This run uses the ASAP7 PDK with modified .lib files. The gates' delay, capacitance and power values were changed, so the results differ from those of the original ASAP7. The other PDK files (.lef, .gds, wire RC) are unchanged.

### src/rtl/serial_frame_ctrl.sv
// Receive-side frame controller for a serial line feeding an external
// right shift register. Detects the start bit, enables the register for
// exactly DATA_W data bits, checks even parity and the stop bit, then holds
// the captured word under a valid/ready handshake.
//
// Parameter constraints:
//   DATA_W must match the width of the downstream shift register.
//   2**CNT_W >= DATA_W. bit_cnt reads DATA_W after the last data bit. If
//   DATA_W == 2**CNT_W, that value wraps to 0. The frame is still framed
//   correctly because the DATA exit compares against DATA_W-1.
module serial_frame_ctrl #(
  parameter int DATA_W = 6,
  parameter int CNT_W  = 3
) (
  input  logic             clk,
  input  logic             rst,
  input  logic             serial_in,
  input  logic             ready_in,
  output logic             sh_en,
  output logic             frame_valid,
  output logic             parity_err,
  output logic             frame_err,
  output logic             overrun,
  output logic             busy,
  output logic [CNT_W-1:0] bit_cnt
);

  typedef enum logic [2:0] {
    S_IDLE,
    S_DATA,
    S_PARITY,
    S_STOP,
    S_HOLD,
    S_BREAK
  } state_t;

  localparam logic [CNT_W-1:0] LAST_BIT = CNT_W'(DATA_W - 1);

  state_t           state, state_nxt;
  logic [CNT_W-1:0] cnt_nxt;
  logic             par, par_nxt;
  logic             perr_q, perr_nxt;
  logic             ferr_nxt;
  logic             ovr_nxt;

  // State and datapath registers; reset discards any partial frame.
  always_ff @(posedge clk or posedge rst) begin
    if (rst) begin
      state     <= S_IDLE;
      bit_cnt   <= '0;
      par       <= 1'b0;
      perr_q    <= 1'b0;
      frame_err <= 1'b0;
      overrun   <= 1'b0;
    end else begin
      state     <= state_nxt;
      bit_cnt   <= cnt_nxt;
      par       <= par_nxt;
      perr_q    <= perr_nxt;
      frame_err <= ferr_nxt;
      overrun   <= ovr_nxt;
    end
  end

  // Next-state logic and datapath updates; every register holds by default.
  // frame_err defaults to 0, so it is high for exactly one cycle.
  always_comb begin
    state_nxt = state;
    cnt_nxt   = bit_cnt;
    par_nxt   = par;
    perr_nxt  = perr_q;
    ferr_nxt  = 1'b0;
    ovr_nxt   = overrun;
    unique case (state)
      S_IDLE: begin
        if (!serial_in) begin
          state_nxt = S_DATA;
          cnt_nxt   = '0;
          par_nxt   = 1'b0;
        end
      end
      S_DATA: begin
        // The register samples this same bit, because sh_en is high here.
        cnt_nxt = bit_cnt + 1'b1;
        par_nxt = par ^ serial_in;
        if (bit_cnt == LAST_BIT) state_nxt = S_PARITY;
      end
      S_PARITY: begin
        // Even parity: XOR of the data bits and the parity bit must be 0.
        perr_nxt  = par ^ serial_in;
        state_nxt = S_STOP;
      end
      S_STOP: begin
        if (serial_in) begin
          state_nxt = S_HOLD;
        end else begin
          state_nxt = S_BREAK;
          ferr_nxt  = 1'b1;
        end
      end
      S_HOLD: begin
        if (ready_in) begin
          if (!serial_in) begin
            // The word is consumed on the same edge the next start bit
            // arrives, so no start bit is lost.
            state_nxt = S_DATA;
            cnt_nxt   = '0;
            par_nxt   = 1'b0;
          end else begin
            state_nxt = S_IDLE;
          end
        end else if (!serial_in) begin
          // A start bit arrived while the word was still held. It is dropped.
          ovr_nxt = 1'b1;
        end
      end
      S_BREAK: begin
        if (serial_in) state_nxt = S_IDLE;
      end
      default: state_nxt = S_IDLE;
    endcase
  end

  // Moore outputs, decoded from the state register.
  always_comb begin
    sh_en       = (state == S_DATA);
    frame_valid = (state == S_HOLD);
    parity_err  = (state == S_HOLD) && perr_q;
    busy        = (state != S_IDLE);
  end

endmodule

### config.mk
export PLATFORM = asap7
export DESIGN_NAME = serial_frame_ctrl
export DESIGN_NICKNAME = d
export VERILOG_FILES = /design/src/rtl/serial_frame_ctrl.sv
export SDC_FILE = /design/constraint.sdc
export NUM_CORES = 1
export LEC_CHECK = 0
export BC_NLDM_LIB_FILES = /design/modified/asap7sc7p5t_AO_RVT_FF_nldm_211120.lib /design/modified/asap7sc7p5t_INVBUF_RVT_FF_nldm_220122.lib /design/modified/asap7sc7p5t_OA_RVT_FF_nldm_211120.lib /design/modified/asap7sc7p5t_SIMPLE_RVT_FF_nldm_211120.lib /design/modified/asap7sc7p5t_SEQ_RVT_FF_nldm_220123.lib
export BUFFER_PORTS_ARGS = -buffer_cell BUFx2_ASAP7_75t_R
export CAP_MARGIN = 25
export CORE_MARGIN = 0.5
export CORE_UTILIZATION = 30
export CORNER = BC
export CTS_CLUSTER_DIAMETER = 30
export DETAILED_ROUTE_END_ITERATION = 12
export GPL_TIMING_DRIVEN = 0
export PLACE_DENSITY = 0.53
export SLEW_MARGIN = 5
export SYNTH_ARGS = -nofsm -noshare
export SYNTH_HDL_FRONTEND = slang
export SYNTH_SLANG_ARGS = --single-unit
### constraint.sdc
# times in ps, capacitances in fF
create_clock -name clk -period 360 [get_ports clk]
set_input_delay 18 -clock clk [delete_from_list [all_inputs] [get_ports clk]]
set_output_delay 18 -clock clk [all_outputs]
set_load 1 [all_outputs]
### asap7_excerpts/config.mk
# Excerpt of asap7/config.mk
# The design's config.mk overrides what is set with ?=.
export DONT_USE_CELLS          = *x1p*_ASAP7* *xp*_ASAP7*
export DONT_USE_CELLS          += SDF* ICG*
export MIN_ROUTING_LAYER       ?= M2
export MIN_CLK_ROUTING_LAYER   ?= M4
export MAX_ROUTING_LAYER       ?= M7
### asap7_excerpts/tech.lef
# Excerpt of asap7/lef/asap7_tech_1x_201209.lef
LAYER M2
  TYPE ROUTING ;
  DIRECTION HORIZONTAL ;
  WIDTH 0.018 ;
  PITCH 0.045 0.036 ;
END M2
LAYER M3
  TYPE ROUTING ;
  DIRECTION VERTICAL ;
  PITCH 0.036 ;
  WIDTH 0.018 ;
END M3
LAYER M4
  TYPE ROUTING ;
  DIRECTION HORIZONTAL ;
  PITCH 0.048 ;
  WIDTH 0.024 ;
END M4
LAYER M5
  TYPE ROUTING ;
  DIRECTION VERTICAL ;
  PITCH 0.048 ;
  WIDTH 0.024 ;
END M5
LAYER M6
  TYPE ROUTING ;
  DIRECTION HORIZONTAL ;
  PITCH 0.064 ;
  WIDTH 0.032 ;
END M6
LAYER M7
  TYPE ROUTING ;
  DIRECTION VERTICAL ;
  PITCH 0.064 ;
  WIDTH 0.032 ;
  TYPE ROUTING ;
  DIRECTION VERTICAL ;
END M7
# Excerpt of asap7/lef/asap7sc7p5t_28_R_1x_220121a.lef
SITE asap7sc7p5t
  CLASS CORE ;
  SIZE 0.054 BY 0.270 ;
END asap7sc7p5t
### asap7_excerpts/setRC.tcl
# Excerpt of asap7/setRC.tcl
# Resistance in kohm and capacitance in fF, per um of wire. Final timing uses extracted values instead.
set_layer_rc -layer M2 -resistance 4.62311E-02 -capacitance 1.84542E-01
set_layer_rc -layer M3 -resistance 3.63251E-02 -capacitance 1.53955E-01
set_layer_rc -layer M4 -resistance 2.03083E-02 -capacitance 1.89434E-01
set_layer_rc -layer M5 -resistance 1.93005E-02 -capacitance 1.71593E-01
set_layer_rc -layer M6 -resistance 1.18619E-02 -capacitance 1.76146E-01
set_layer_rc -layer M7 -resistance 1.25311E-02 -capacitance 1.47030E-01
set_wire_rc -signal -resistance 3.23151E-02 -capacitance 1.73323E-01
set_wire_rc -clock -resistance 5.13971E-02 -capacitance 1.44549E-01
### asap7_excerpts/modified/cells.lib
/* modified .lib (not the original values) */
/* An excerpt, not the whole library; the values are the modified ones that the flow read. Cells:
   for some kinds of gate, the type with the most instances after synthesis (run 1). Some cells of
   the worst setup path after synthesis (run 1) are included. Some of that path's arcs have their
   delay table, with only the index points near the path's slews and loads. Where several tables fit
   an arc's edges, the slowest sets its delay; tables that set no delay on this path are left out.
   Further tables are examples, with their first few index points only. Units and nominal
   conditions, the same in each file, are given once. Everything else is left out. */
/* /design/modified/asap7sc7p5t_AO_RVT_FF_nldm_211120.lib (modified) */
library (asap7sc7p5t_AO_RVT_FF_nldm_211120) {
  delay_model : table_lookup;
  capacitive_load_unit (1,ff);
  leakage_power_unit : "1pW";
  time_unit : "1ps";
  voltage_unit : "1V";
  input_threshold_pct_fall : 50;
  input_threshold_pct_rise : 50;
  nom_voltage : 0.77;
  output_threshold_pct_fall : 50;
  output_threshold_pct_rise : 50;
  slew_lower_threshold_pct_fall : 10;
  slew_lower_threshold_pct_rise : 10;
  slew_upper_threshold_pct_fall : 90;
  slew_upper_threshold_pct_rise : 90;
  lu_table_template (delay_template_7x7_x1) {
    variable_1 : input_net_transition;
    variable_2 : total_output_net_capacitance;
  }
  power_lut_template (power_template_7x7_x1) {
    variable_1 : input_transition_time;
    variable_2 : total_output_net_capacitance;
  }
  cell (AO21x1_ASAP7_75t_R) {
    area : 0.08748;
    leakage_power () {
      value : 36.0866;
    }
    pin (Y) {
      direction : output;
      function : "(A1 * A2) + (B)";
      timing () {
        related_pin : "A1";
        timing_sense : positive_unate;
        timing_type : combinational;
        cell_fall (delay_template_7x7_x1) {
          index_1 ("5, 10, 20, 40");
          index_2 ("0.72, 1.44");
          values ( \
            "10.978, 12.6596", \
            "12.1272, 13.8079", \
            "14.3419, 16.0364", \
            "17.5824, 19.315" \
          );
        }
      }
      internal_power () {
        related_pin : "B";
        when : "(!A1 * !A2)";
        rise_power (power_template_7x7_x1) {
          index_1 ("5, 10, 20");
          index_2 ("0.72, 1.44, 2.88");
          values ( \
            "0.138265, 0.14477, 0.150411", \
            "0.131626, 0.136978, 0.142817", \
            "0.127739, 0.132591, 0.138757" \
          );
        }
      }
    }
    pin (A1) {
      direction : input;
      capacitance : 0.483606;
    }
    pin (A2) {
      direction : input;
      capacitance : 0.494655;
    }
    pin (B) {
      direction : input;
      capacitance : 0.494881;
    }
  }
}
/* /design/modified/asap7sc7p5t_INVBUF_RVT_FF_nldm_220122.lib (modified) */
library (asap7sc7p5t_INVBUF_RVT_FF_nldm_211120) {
  lu_table_template (delay_template_7x7_x1) {
    variable_1 : input_net_transition;
    variable_2 : total_output_net_capacitance;
  }
  power_lut_template (power_template_7x7_x1) {
    variable_1 : input_transition_time;
    variable_2 : total_output_net_capacitance;
  }
  cell (BUFx6f_ASAP7_75t_R) {
    area : 0.1458;
    leakage_power () {
      value : 190.479;
    }
    pin (Y) {
      direction : output;
      function : "A";
      timing () {
        related_pin : "A";
        timing_sense : positive_unate;
        timing_type : combinational;
        cell_fall (delay_template_7x7_x1) {
          index_1 ("10, 20");
          index_2 ("5.76, 11.52");
          values ( \
            "16.6324, 19.697", \
            "20.074, 23.0825" \
          );
        }
      }
    }
    pin (A) {
      direction : input;
      capacitance : 1.5198;
    }
  }
  cell (INVx1_ASAP7_75t_R) {
    area : 0.04374;
    leakage_power () {
      value : 16.9604;
    }
    pin (Y) {
      direction : output;
      function : "!A";
      timing () {
        related_pin : "A";
        timing_sense : negative_unate;
        timing_type : combinational;
        cell_rise (delay_template_7x7_x1) {
          index_1 ("5, 10");
          index_2 ("0.72, 1.44");
          values ( \
            "5.76583, 7.9582", \
            "7.40664, 9.8251" \
          );
        }
      }
      internal_power () {
        related_pin : "A";
        rise_power (power_template_7x7_x1) {
          index_1 ("5, 10");
          index_2 ("0.72, 1.44, 2.88");
          values ( \
            "0.140503, 0.144705, 0.148153", \
            "0.13528, 0.137809, 0.140369" \
          );
        }
      }
    }
    pin (A) {
      direction : input;
      capacitance : 0.622182;
    }
  }
}
/* /design/modified/asap7sc7p5t_OA_RVT_FF_nldm_211120.lib (modified) */
library (asap7sc7p5t_OA_RVT_FF_nldm_211120) {
  lu_table_template (delay_template_7x7_x1) {
    variable_1 : input_net_transition;
    variable_2 : total_output_net_capacitance;
  }
  cell (OA211x2_ASAP7_75t_R) {
    area : 0.11664;
    pin (Y) {
      direction : output;
      function : "(A1 * B * C) + (A2 * B * C)";
      timing () {
        related_pin : "B";
        timing_sense : positive_unate;
        timing_type : combinational;
        when : "(A1 * A2 * C)";
        cell_fall (delay_template_7x7_x1) {
          index_1 ("5, 10");
          index_2 ("2.88, 5.76, 11.52");
          values ( \
            "29.3033, 34.0136, 41.9113", \
            "30.931, 35.6521, 43.5477" \
          );
        }
      }
    }
    pin (A1) {
      direction : input;
      capacitance : 0.611518;
    }
    pin (A2) {
      direction : input;
      capacitance : 0.644573;
    }
    pin (B) {
      direction : input;
      capacitance : 0.493829;
    }
    pin (C) {
      direction : input;
      capacitance : 0.505405;
    }
  }
  cell (OAI21x1_ASAP7_75t_R) {
    area : 0.11664;
    leakage_power () {
      value : 75.0912;
    }
    pin (Y) {
      direction : output;
      function : "(!A1 * !A2) + (!B)";
      timing () {
        related_pin : "A2";
        timing_sense : negative_unate;
        timing_type : combinational;
        cell_rise (delay_template_7x7_x1) {
          index_1 ("5, 10");
          index_2 ("0.72, 1.44, 2.88");
          values ( \
            "7.85116, 9.78541, 13.5899", \
            "9.06085, 11.0225, 14.8439" \
          );
        }
      }
    }
    pin (A1) {
      direction : input;
      capacitance : 1.40031;
    }
    pin (A2) {
      direction : input;
      capacitance : 1.21918;
    }
    pin (B) {
      direction : input;
      capacitance : 1.55815;
    }
  }
}
/* /design/modified/asap7sc7p5t_SIMPLE_RVT_FF_nldm_211120.lib (modified) */
library (asap7sc7p5t_SIMPLE_RVT_FF_nldm_250407) {
  lu_table_template (delay_template_7x7) {
    variable_1 : input_net_transition;
    variable_2 : total_output_net_capacitance;
  }
  cell (AND3x1_ASAP7_75t_R) {
    area : 0.08748;
    cell_leakage_power : 42.5583;
    leakage_power () {
      value : 42.5583;
    }
    pin (Y) {
      direction : output;
      function : "(A * B * C)";
      timing () {
        related_pin : "A";
        timing_sense : positive_unate;
        timing_type : combinational;
        cell_rise (delay_template_7x7) {
          index_1 ("5, 10, 20");
          index_2 ("0.72, 1.44");
          values ( \
            "18.4396, 21.4365", \
            "19.9096, 22.8898", \
            "22.8236, 25.8195" \
          );
        }
      }
    }
    pin (A) {
      direction : input;
      capacitance : 0.725187;
    }
    pin (B) {
      direction : input;
      capacitance : 0.679816;
    }
    pin (C) {
      direction : input;
      capacitance : 0.716413;
    }
  }
  cell (NAND2x1_ASAP7_75t_R) {
    area : 0.08748;
    cell_leakage_power : 52.5764;
    leakage_power () {
      value : 52.5764;
    }
    pin (Y) {
      direction : output;
      function : "(!A) + (!B)";
      timing () {
        related_pin : "A";
        timing_sense : negative_unate;
        timing_type : combinational;
        cell_rise (delay_template_7x7) {
          index_1 ("5, 10");
          index_2 ("0.72, 1.44, 2.88");
          values ( \
            "5.35091, 6.73247, 9.41802", \
            "6.48185, 7.87166, 10.5755" \
          );
        }
      }
    }
    pin (A) {
      direction : input;
      capacitance : 1.2732;
    }
    pin (B) {
      direction : input;
      capacitance : 1.27505;
    }
  }
  cell (NOR2x1_ASAP7_75t_R) {
    area : 0.08748;
    cell_leakage_power : 27.065;
    leakage_power () {
      value : 27.065;
    }
    pin (Y) {
      direction : output;
      function : "(!A * !B)";
      timing () {
        related_pin : "A";
        timing_sense : negative_unate;
        timing_type : combinational;
        cell_rise (delay_template_7x7) {
          index_1 ("5, 10");
          index_2 ("0.72, 1.44, 2.88");
          values ( \
            "6.52121, 8.33682, 11.8879", \
            "7.69256, 9.56612, 13.135" \
          );
        }
      }
    }
    pin (A) {
      direction : input;
      capacitance : 0.969602;
    }
    pin (B) {
      direction : input;
      capacitance : 0.982729;
    }
  }
  cell (OR3x1_ASAP7_75t_R) {
    area : 0.08748;
    cell_leakage_power : 32.0349;
    leakage_power () {
      value : 32.0349;
    }
    pin (Y) {
      direction : output;
      function : "(A) + (B) + (C)";
      timing () {
        related_pin : "A";
        timing_sense : positive_unate;
        timing_type : combinational;
        cell_rise (delay_template_7x7) {
          index_1 ("5, 10, 20");
          index_2 ("0.72, 1.44");
          values ( \
            "9.18669, 11.1008", \
            "10.4808, 12.3974", \
            "12.2485, 14.1927" \
          );
        }
      }
    }
    pin (A) {
      direction : input;
      capacitance : 0.647158;
    }
    pin (B) {
      direction : input;
      capacitance : 0.607055;
    }
    pin (C) {
      direction : input;
      capacitance : 0.639805;
    }
  }
  cell (TIEHIx1_ASAP7_75t_R) {
    area : 0.04374;
    cell_leakage_power : 0.700525;
    leakage_power () {
      value : 0.700525;
    }
    pin (H) {
      direction : output;
      function : "1";
    }
  }
  cell (XNOR2x2_ASAP7_75t_R) {
    area : 0.16038;
    cell_leakage_power : 140.472;
    leakage_power () {
      value : 140.472;
    }
    pin (Y) {
      direction : output;
      function : "(A * B) + (!A * !B)";
      timing () {
        related_pin : "A";
        timing_sense : non_unate;
        timing_type : combinational;
        cell_rise (delay_template_7x7) {
          index_1 ("5, 10, 20");
          index_2 ("1.44, 2.88, 5.76");
          values ( \
            "13.0632, 14.4917, 17.0563", \
            "13.7911, 15.223, 17.785", \
            "15.0651, 16.4952, 19.0638" \
          );
        }
      }
    }
    pin (A) {
      direction : input;
      capacitance : 1.04977;
    }
    pin (B) {
      direction : input;
      capacitance : 0.98391;
    }
  }
}
/* /design/modified/asap7sc7p5t_SEQ_RVT_FF_nldm_220123.lib (modified) */
library (asap7sc7p5t_SEQ_RVT_FF_nldm_220123) {
  lu_table_template (delay_template_7x7) {
    variable_1 : input_net_transition;
    variable_2 : total_output_net_capacitance;
  }
  power_lut_template (passive_power_template_7x1) {
    variable_1 : input_transition_time;
  }
  cell (DFFASRHQNx1_ASAP7_75t_R) {
    area : 0.37908;
    leakage_power () {
      value : 154.444;
    }
    pin (QN) {
      direction : output;
      function : "IQN";
      timing () {
        related_pin : "CLK";
        timing_sense : non_unate;
        timing_type : rising_edge;
        cell_fall (delay_template_7x7) {
          index_1 ("5, 10");
          index_2 ("1.44, 2.88");
          values ( \
            "26.2865, 30.3918", \
            "27.2856, 31.3914" \
          );
        }
      }
    }
    pin (CLK) {
      direction : input;
      capacitance : 0.568562;
      internal_power () {
        when : "(!D * !RESETN * !SETN * !QN)";
        rise_power (passive_power_template_7x1) {
          index_1 ("5, 10");
          values ( \
            "0.24084, 0.237355" \
          );
        }
      }
    }
    pin (D) {
      direction : input;
      capacitance : 0.704475;
    }
    pin (RESETN) {
      direction : input;
      capacitance : 0.907287;
    }
    pin (SETN) {
      direction : input;
      capacitance : 1.31584;
    }
    ff (IQN,IQNN) {
      clear : "!SETN";
      clocked_on : "CLK";
      next_state : "!D";
      preset : "!RESETN";
    }
  }
}
# results with the modified .lib
; Use of the excerpt's cells after synthesis (run 1)
[synth_cell_usage]
columns = lib_cell, n, total_area_um2
row1 = INVx1, 14, 0.612
row2 = DFFASRHQNx1, 10, 3.791
row3 = AO21x1, 7, 0.612
row4 = AND3x1, 6, 0.525
row5 = NOR2x1, 4, 0.350
row6 = OAI21x1, 3, 0.350
row7 = NAND2x1, 3, 0.262
row8 = OR3x1, 3, 0.262
row9 = XNOR2x2, 1, 0.160
row10 = BUFx6f, 1, 0.146
row11 = OA211x2, 1, 0.117
row12 = TIEHIx1, 1, 0.044
row13 = types not in the excerpt (9), 11, 1.239
row14 = total, 65, 8.471

; Slew, load and delay along the worst setup path after synthesis (run 1)
; No wires, ideal clock.
[synth_launch]
path_type = flip-flop to flip-flop
launch_clk_at_ps = 0.0
[synth_path_arcs]
columns = lib_cell, pins, edge_in_out, input_slew_ps, fanout, output_load_fF, cell_delay_ps
row1 = DFFASRHQNx1, CLK->QN, rise->fall, 0.0, 1, 1.52, 25.5
row2 = BUFx6f, A->Y, fall->fall, 12.7, 9, 6.62, 18.0
row3 = AO21x1, A1->Y, fall->fall, 10.1, 1, 0.49, 11.6
row4 = OA211x2, B->Y, fall->fall, 5.0, 4, 4.81, 32.5
row5 = OA21x2, B->Y, fall->fall, 20.2, 1, 1.22, 17.4
row6 = OAI21x1, A2->Y, fall->rise, 7.8, 1, 0.70, 8.5
[synth_capture]
arrival_time_ps = 113.5
required_time_ps = 350.1
setup_slack_ps = 236.6

# results with the modified .lib
==> flow_metrics.tcl, run 1 <==
set metrics [dict create \
    clkTransAtPathRegs_ps 18 \
    hpwl_um 102.6 \
    post_cts_resized 0 \
    wl_per_cell_um 1.070 \
    drtIter0Drc 3 \
    synth_area_per_cell_um2 0.1303 \
    cts_buffers 3 \
    hold_path.class "input pin to flip-flop" \
    finalSetupViolCount 0 \
    io_pins 13 \
    ant_nets 0 \
    internal-power_w 0.0001149 \
    max_freq_ghz 6.174 \
    synth_comb_area_leader "simple AND/OR/NAND/NOR gates" \
    ys_types 21 \
    viasPerCell 4.734 \
    tightestPinTransition_ps 75.09 \
    r2r_slack_ps 229 \
    crit_chain "INVx1, OR3x1, NOR2x1, BUFx2" \
    cp.arrival_ps 144 \
    yosys.area_share.simple 0.2031 \
    final_cell_mix "BUFx2 (15), INVx1 (14), DFFASRHQNx1 (10), TIEHIx1 (10), AO21x1 (7)" \
    synth_compound_area_frac 0.2014 \
    die_w_um 6.313 \
    core_um2 26.87 \
    maxSlewHeadroom 0.7653 \
    rows 19 \
    cts_buffer_depth 2 \
    cts_max_level 1 \
    period_minus_slack_ps 162.0 \
    r2r_end "bit_cnt[2]$_DFFE_PP0P_" \
    crit_start "state[1]$_DFFE_PP0P_" \
    switching_share 0.4683 \
    power_switching_w 0.0001013 \
    finalCritPeriodShare 0.4499 \
    end_kind "output pin" \
    power_density_nw_per_um2 19430 \
    critPathTopFamily "flip-flops" \
    grt_pass1_vias 622 \
    finalWirelength_um 137 \
    fillers 159 \
    rsz0062_at_grt "no" \
    path_class "flip-flop to output pin" \
    final_cells 128 \
    cts_hold_buf 0 \
    gp_congestion 0.4721 \
    holdWs_ps 2.184 \
    async_flop_share 1.000 \
    worstReg2RegStart "state[0]$_DFFE_PP0P_" \
    layout_commonest_cell "BUFx2" \
    grt_overflow_total 0 \
    hold_violations 0 \
    port_buffers 12 \
    crit_required_ps 342 \
    slew_violations 0 \
    drive_above_1_share 0.2667 \
    cts_setup_buffers 0 \
    crit_fanout 8 \
    dieArea_um2 39.85 \
    cts_tree "done" \
    synth_adder_area_share 0 \
    yosysSeqAreaShare 0.4475 \
    synthCells 65 \
    start_util 0.3152 \
    p_leak_nw 3.294 \
    r2r_cells 5 \
    maxCapViolCount 0 \
    vias 606 \
    syn_area_um2 8.471 \
    cts_root_buf "BUFx2" \
    synthToLayoutAreaGrowth_pct 31.32 \
    worst_path_largest_cell_delay_ps 40 \
    ys_ff_latch 10 \
    num_antenna_cells 0 \
    synthFlopType "DFFASRHQNx1" \
    startpoint_type "flip-flop" \
    slowest_stage "DFFASRHQNx1" \
    fin_setup_tns_ps 0 \
    insertion_delay_ps 34 \
    multi_input_area_um2 3.747 \
    fp.dieH_um 6.313 \
    grt_pass1_wl_um 247 \
    path_buf_inv 2 \
    synth_warnings 1 \
    cts.sinks 10 \
    clkPwrFrac 0.113 \
    ir_drop_v 0.006503 \
    status "finished, final reports clean" \
    critical_path.endpoint "parity_err" \
    p_seq_frac 0.297 \
    synth-xor-area-share 0.03787 \
    regArea_um2 3.791 \
    remaining_drc_errors 0 \
    first_pass_iters 2 \
    post-place-cells 124 \
    grt_util_all_layers 0.04851 \
    cp.depth 4 \
    skew_ps 2.239 \
    grt_max_degree 11 \
    combinationalPowerShare 0.590 \
    utilization 0.4140 \
    nets 95 \
]
-- metal layers --
| layer | routed length, um | track usage | share of wire |
|---|---|---|---|
| M3 | 68 | 0.09363 | 0.50 |
| M5 | 9 | 0.04038 | 0.066 |
| M2 | 56 | 0.09777 | 0.41 |
| M4 | 3 | 0.008264 | 0.022 |
| M7 | 0 | 0 | 0 |
| M6 | 0 | 0 | 0 |
-- stage by stage --
stage	instance area, um^2	total power (W)	setup WS, ps
global placement	10.85	0.0001927	232.3
finish	11.12	0.0002162	198.0
detailed placement	10.85	0.0001929	231.8
floorplan	8.865	0.0001722	236.6
CTS	11.12	0.0002177	197.1
global route	11.12	0.0002276	190.6
-- cell type report --
type | instances | share of cell area
Multi-Input combinational cell | 37 | 0.3368
Sequential cell | 10 | 0.3408
Clock buffer | 3 | 0.01966
Buffer | 1 | 0.01311
Timing Repair Buffer | 12 | 0.07864
Inverter | 16 | 0.06684
Clock inverter | 1 | 0.005242
Tie cell | 10 | 0.03932
Tap cell | 38 | 0.09961
-- registers in the layout (all words and copies together), names as in the netlist --
| register | flops |
|---|---|
| frame_err | 1 |
| state | 3 |
| perr_q | 1 |
| bit_cnt | 3 |
| overrun | 1 |
| par | 1 |
-- cell usage after synthesis, drive strengths merged, types with 2 or more instances --
| master | n | area, um^2 |
|---|---|---|
| AND3 | 6 | 0.5249 |
| AO21 | 7 | 0.6124 |
| AO22 | 2 | 0.2624 |
| DFFASRHQN | 10 | 3.791 |
| INV | 16 | 0.7436 |
| NAND2 | 3 | 0.2624 |
| NOR2 | 4 | 0.3499 |
| OAI21 | 3 | 0.3499 |
| OR3 | 3 | 0.2624 |
| OR4 | 2 | 0.2041 |
-- worst min path at each step --
stage,start,to,slack [ps],depth (start not counted)
floorplan,serial_in,overrun$_DFFE_PP0P_,23,2
CTS,ready_in,overrun$_DFFE_PP0P_,1,3
detailed placement,overrun$_DFFE_PP0P_,overrun$_DFFE_PP0P_,24,1
finish,ready_in,overrun$_DFFE_PP0P_,2,3
global route,ready_in,overrun$_DFFE_PP0P_,1,3
global placement,overrun$_DFFE_PP0P_,overrun$_DFFE_PP0P_,24,1
-- tightest hold or removal path, delay by kind of cell --
family                 cells  cell delay (ps)
AND/OR/NAND/NOR            2               14
buffers and inverters      1               13
-- logic make-up after synthesis --
| kind of cell | count (synthesis) |
|---|---|
| flip-flops | 10 |
| other | 1 |
| XOR/XNOR | 2 |
| buffers and inverters | 17 |
| AO/OA/AOI/OAI | 16 |
| AND/OR/NAND/NOR | 19 |
-- power groups by stage --
stage / logic, W / clock network (W) / registers, W
2_1_floorplan: 0.000110 / 0 / 0.0000626
3_3_place_gp: 0.000128 / 0 / 0.0000650
3_5_place_dp: 0.000128 / 0 / 0.0000652
4_1_cts: 0.000128 / 0.0000250 / 0.0000645
5_1_grt: 0.000135 / 0.0000261 / 0.0000661
6_report: 0.000128 / 0.0000245 / 0.0000642
No activity file was read; power rests on OpenSTA's default activity.
==> inputs of run 2 (changes only) <==
Settings changed: PLACE_DENSITY 0.53 to 0.55.
Clock period 360 ps to 140 ps, I/O delays scaled along.
# results with the modified .lib
==> flow_metrics.tcl, run 2 (synthesis gave the netlist of run 1 again) <==
set metrics [dict create \
    num_antenna_cells 0 \
    ant_nets 0 \
    port_buffers 12 \
    power_density_nw_per_um2 50770 \
    max_freq_ghz 7.040 \
    post-place-cells 124 \
    p_leak_nw 4.055 \
    routed-wl-m4_um 5 \
    maxSlewHeadroom 0.7645 \
    grt_overflow_total 0 \
    slew_violations 0 \
    dieArea_um2 39.85 \
    crit_required_ps 165 \
    grt_pass1_wl_um 250 \
    rsz0062_at_grt "yes" \
    maxCapViolCount 0 \
    worst_path_largest_cell_delay_ps 39 \
    finalSetupViolCount 2 \
    slowest_stage "DFFASRHQNx1" \
    pre_cts_slack_ps 12.22 \
    fillers 159 \
    viasPerCell 4.636 \
    start_util 0.3152 \
    m3WireLength_um 74 \
    path_class "flip-flop to flip-flop" \
    fp.dieH_um 6.313 \
    cts_tree "done" \
    finalPower_w 0.0006203 \
    fin_ws_ps -2.042 \
    insertion_delay_ps 34 \
    vias 649 \
    cts_max_level 1 \
    drive_above_1_share 0.3725 \
    remaining_drc_errors 0 \
    drtIter0Drc 21 \
    startpoint_type "flip-flop" \
    clkTransAtPathRegs_ps 18 \
    layout_commonest_cell "BUFx2" \
    skew_ps 1.940 \
    final_cells 140 \
    grt_pass1_vias 641 \
    status "complete, but fails checks" \
    combinationalPowerShare 0.625 \
    rows 19 \
    die_w_um 6.313 \
    cts_buffer_depth 2 \
    biggestRegsByFlops "bit_cnt: 3 flops, state: 3 flops" \
    crit_chain "BUFx3, AO21x1, OA211x2, OA21x2, OAI21x1" \
    cts.sinks 10 \
    gp_congestion 0.4713 \
    holdWs_ps 1.351 \
    end_kind "flip-flop" \
    internal-power_w 0.0003370 \
    synthToLayoutAreaGrowth_pct 44.23 \
    failed_checks "negative setup slack" \
    grt_max_degree 11 \
    nets 107 \
    hold_path.class "input pin to flip-flop" \
    final_cell_mix "BUFx2 (15), BUFx3 (13), INVx1 (12)" \
    power_switching_w 0.0002833 \
    finalCritPeriodShare 1.015 \
    cts_root_buf "BUFx2" \
    clkPwrFrac 0.101 \
    io_pins 13 \
    p_seq_frac 0.274 \
    hpwl_um 104.2 \
    drt-m2-wl_um 60 \
    crit_fanout 6 \
    period_minus_slack_ps 142.0 \
    tightestPinTransition_ps 75.36 \
    fin_setup_tns_ps -2.355 \
    grt_util_all_layers 0.04997 \
    wl_per_cell_um 1.064 \
    finalWirelength_um 149 \
    cp.arrival_ps 167 \
    switching_share 0.4567 \
    cts_buffers 3 \
    ir_drop_v 0.01643 \
    hold_violations 0 \
    first_pass_iters 3 \
    core_um2 26.87 \
]
run 2: layout make-up:
| cell class | count | area [um^2] | share of cell area |
|---|---|---|---|
| Clock buffer | 3 | 0.2187 | 0.01790 |
| Clock inverter | 1 | 0.05832 | 0.004773 |
| Inverter | 16 | 0.7873 | 0.06444 |
| Multi-Input combinational cell | 37 | 3.805 | 0.3115 |
| Sequential cell | 10 | 3.791 | 0.3103 |
| Tap cell | 38 | 1.108 | 0.09069 |
| Tie cell | 10 | 0.4374 | 0.03580 |
| Timing Repair Buffer | 25 | 2.012 | 0.1647 |
run 2: through the flow:
stage	cell area, um^2	util
after global routing	12.22	0.4547
final	12.22	0.4547
after floorplan	8.865	-
after CTS	11.77	0.4379
after detailed placement	10.85	0.4037
after global placement	10.85	0.4037
run 2: per-layer routing:
| metal | part of all wire | up-vias | track usage |
|---|---|---|---|
| M7 | 0 | - | 0 |
| M6 | 0 | 0 | 0 |
| M5 | 0.060 | 0 | 0.03507 |
| M4 | 0.034 | 15 | 0.01446 |
| M3 | 0.50 | 20 | 0.09913 |
| M2 | 0.40 | 341 | 0.09777 |
| M1 | - | 273 | - |
run 2: path summary, 6_finish.rpt:
kind	cells past startpoint	start	end	slack, ps
max in group asynchronous	3	rst	overrun$_DFFE_PP0P_	116
min in group asynchronous	3	rst	bit_cnt[2]$_DFFE_PP0P_	12
hold / removal	3	serial_in	par$_DFFE_PP0P_	1
setup reg to reg	5	state[0]$_DFFE_PP0P_	bit_cnt[2]$_DFFE_PP0P_	-2
setup / recovery	5	state[0]$_DFFE_PP0P_	bit_cnt[2]$_DFFE_PP0P_	-2
hold reg to reg	1	overrun$_DFFE_PP0P_	overrun$_DFFE_PP0P_	25
run 2: critical path, delay by kind of cell, from the launching register on:
| family | cells | cell delay [ps] |
|---|---|---|
| buffers and inverters | 1 | 21 |
| DFF | 1 | 39 |
| AOI/OAI and AO/OA | 4 | 71 |
run 2: timing repair:
| action | 4_1_cts | 5_1_grt |
|---|---|---|
| gates resized for setup | 6 | 1 |
| hold buffers | 3 | 0 |
| pin swaps | 1 | 3 |
| gates cloned | 0 | 0 |
| setup endpoints to repair | 3 | 5 |
| setup buffers | 5 | 5 |
| hold endpoints to repair | 13 | 0 |
run 2: power groups by stage:
stage          logic [W]  registers [W]  clock network, W
4_1_cts         0.000354       0.000171         0.0000656
3_5_place_dp    0.000330       0.000167                 0
2_1_floorplan   0.000282       0.000161                 0
5_1_grt         0.000406       0.000174         0.0000684
3_3_place_gp    0.000328       0.000167                 0
6_report        0.000387       0.000170         0.0000628
==> inputs of run 3 (changes only) <==
Settings changed: CELL_PAD_IN_SITES_DETAIL_PLACEMENT from default to 2, CELL_PAD_IN_SITES_GLOBAL_PLACEMENT from default to 2, PLACE_DENSITY 0.55 to 0.76.
# results with the modified .lib
==> flow_metrics.tcl, run 3 (synthesis gave the netlist of run 1 again) <==
set metrics [dict create \
    startpoint_type "flip-flop" \
    rows 19 \
    finalCritPeriodShare 1.010 \
    biggestRegsByFlops "bit_cnt: 3 flops, state: 3 flops" \
    hold_path.class "input pin to async pin" \
    port_buffers 12 \
    fin_ws_ps -1.451 \
    drtIter0Drc 11 \
    cts_root_buf "BUFx2" \
    placed_area_um2 10.85 \
    fin_setup_tns_ps -2.392 \
    finalWirelength_um 193 \
    drive_above_1_share 0.3333 \
    worstReg2RegStart "state[0]$_DFFE_PP0P_" \
    finalPower_w 0.0006091 \
    wl_per_cell_um 1.440 \
    cp.arrival_ps 165 \
    clkTransAtPathRegs_ps 17 \
    die_w_um 6.313 \
    vias 676 \
    fin_area_um2 11.81 \
    start_util 0.3152 \
    status "complete, but fails checks" \
    finalSetupViolCount 3 \
    maxCapViolCount 0 \
    num_antenna_cells 0 \
    core_um2 26.87 \
    crit_start "state[0]$_DFFE_PP0P_" \
    failed_checks "negative hold slack, negative setup slack" \
    grt_pass1_wl_um 325 \
    p_leak_nw 3.837 \
    grt_util_all_layers 0.06527 \
    gp_congestion 0.4689 \
    hpwl_um 134.4 \
    insertion_delay_ps 33 \
    end_kind "flip-flop" \
    cts.sinks 10 \
    grt_max_degree 11 \
    io_pins 13 \
    grt_pass1_vias 703 \
    maxSlewHeadroom 0.7626 \
    period_minus_slack_ps 141.5 \
    skew_ps 2.059 \
    ant_nets 0 \
    crit_fanout 4 \
    power_density_nw_per_um2 51580 \
    routed-wl-m4_um 6 \
    dieArea_um2 39.85 \
    final_cell_mix "BUFx2 (13), INVx1 (12), DFFASRHQNx1 (10), TIEHIx1 (10), BUFx3 (9)" \
    synthToLayoutAreaGrowth_pct 39.41 \
    slew_violations 0 \
    tightestPinTransition_ps 75.96 \
    max_freq_ghz 7.070 \
    holdWs_ps -0.5272 \
    nets 102 \
    m3WireLength_um 102 \
    hold_violations 5 \
    ir_drop_v 0.01494 \
    utilization 0.4395 \
    viasPerCell 5.045 \
    crit_required_ps 164 \
    fp.dieH_um 6.313 \
    fillers 191 \
    cts_tree "done" \
    layout_commonest_cell "BUFx2" \
    cts_buffer_depth 2 \
    path_class "flip-flop to flip-flop" \
    rsz0062_at_grt "yes" \
    remaining_drc_errors 0 \
    cts_buffers 3 \
    grt_overflow_total 0 \
    drt-m2-wl_um 78 \
    first_pass_iters 2 \
    cts_max_level 1 \
]
[run 3: cell count changes in the layout (fill, tap and decap cells not counted)]
| cell | change |
|---|---|
| INVx2 | -1 |
| BUFx3 | -4 |
| BUFx2 | -2 |
| BUFx6f | +1 |
[run 3: layout make-up]
class / instances / area (um^2) / share of cell area
multi-input combinational: 37 / 3.805 / 0.3222
inverter: 16 / 0.7873 / 0.06667
tie: 10 / 0.4374 / 0.03704
clock buffer: 3 / 0.2187 / 0.01852
timing repair buffer: 20 / 1.662 / 0.1407
tap: 38 / 1.108 / 0.09383
sequential: 10 / 3.791 / 0.3210
[run 3: repair_timing]
item	CTS	global route
resized for setup	6	3
hold buffers	1	0
setup buffers	5	2
pin swaps	2	3
hold endpoints to repair	2	0
setup endpoints to repair	3	7
[run 3: report_power, final]
group,leakage (nW),internal [W],total [W],switching [W]
combinational,2.83,0.000192,0.000384,0.000192
clock,0.0952,0.0000179,0.0000571,0.0000392
sequential,0.910,0.000113,0.000168,0.0000551
[run 3: final timing paths]
kind	to	slack, ps	cells past startpoint
min in group clk	overrun$_DFFE_PP0P_	0.7	3
worst max-delay path	bit_cnt[2]$_DFFE_PP0P_	-1	5
worst min-delay path	bit_cnt[0]$_DFFE_PP0P_	-0.5	2
worst min register to register	overrun$_DFFE_PP0P_	25	1
worst max register to register	bit_cnt[2]$_DFFE_PP0P_	-1	5
max in group asynchronous	state[2]$_DFFE_PP0P_	129	2
[run 3: per-layer routing]
metal | vias to the layer above | part of all wire | global-route usage
M1 | 262 | - | -
M2 | 385 | 0.40 | 0.1391
M3 | 17 | 0.53 | 0.1338
M4 | 12 | 0.031 | 0.01963
M5 | 0 | 0.031 | 0.02657
M6 | 0 | 0 | 0
M7 | - | 0 | 0
[run 3: worst max-delay path, stage by stage (launching register included)]
cell         delay (ps)
DFFASRHQNx1          37
BUFx6f               19
AO21x1               12
OA211x2              34
OA21x2               19
OAI21x1               9
[run 3: through the flow]
stage,worst slack (ps),std cells
after detailed placement,8.909,124
final,-1.451,134
after floorplan,16.61,74
after CTS,-6.026,133
after global placement,11.83,124
after global routing,-6.023,134
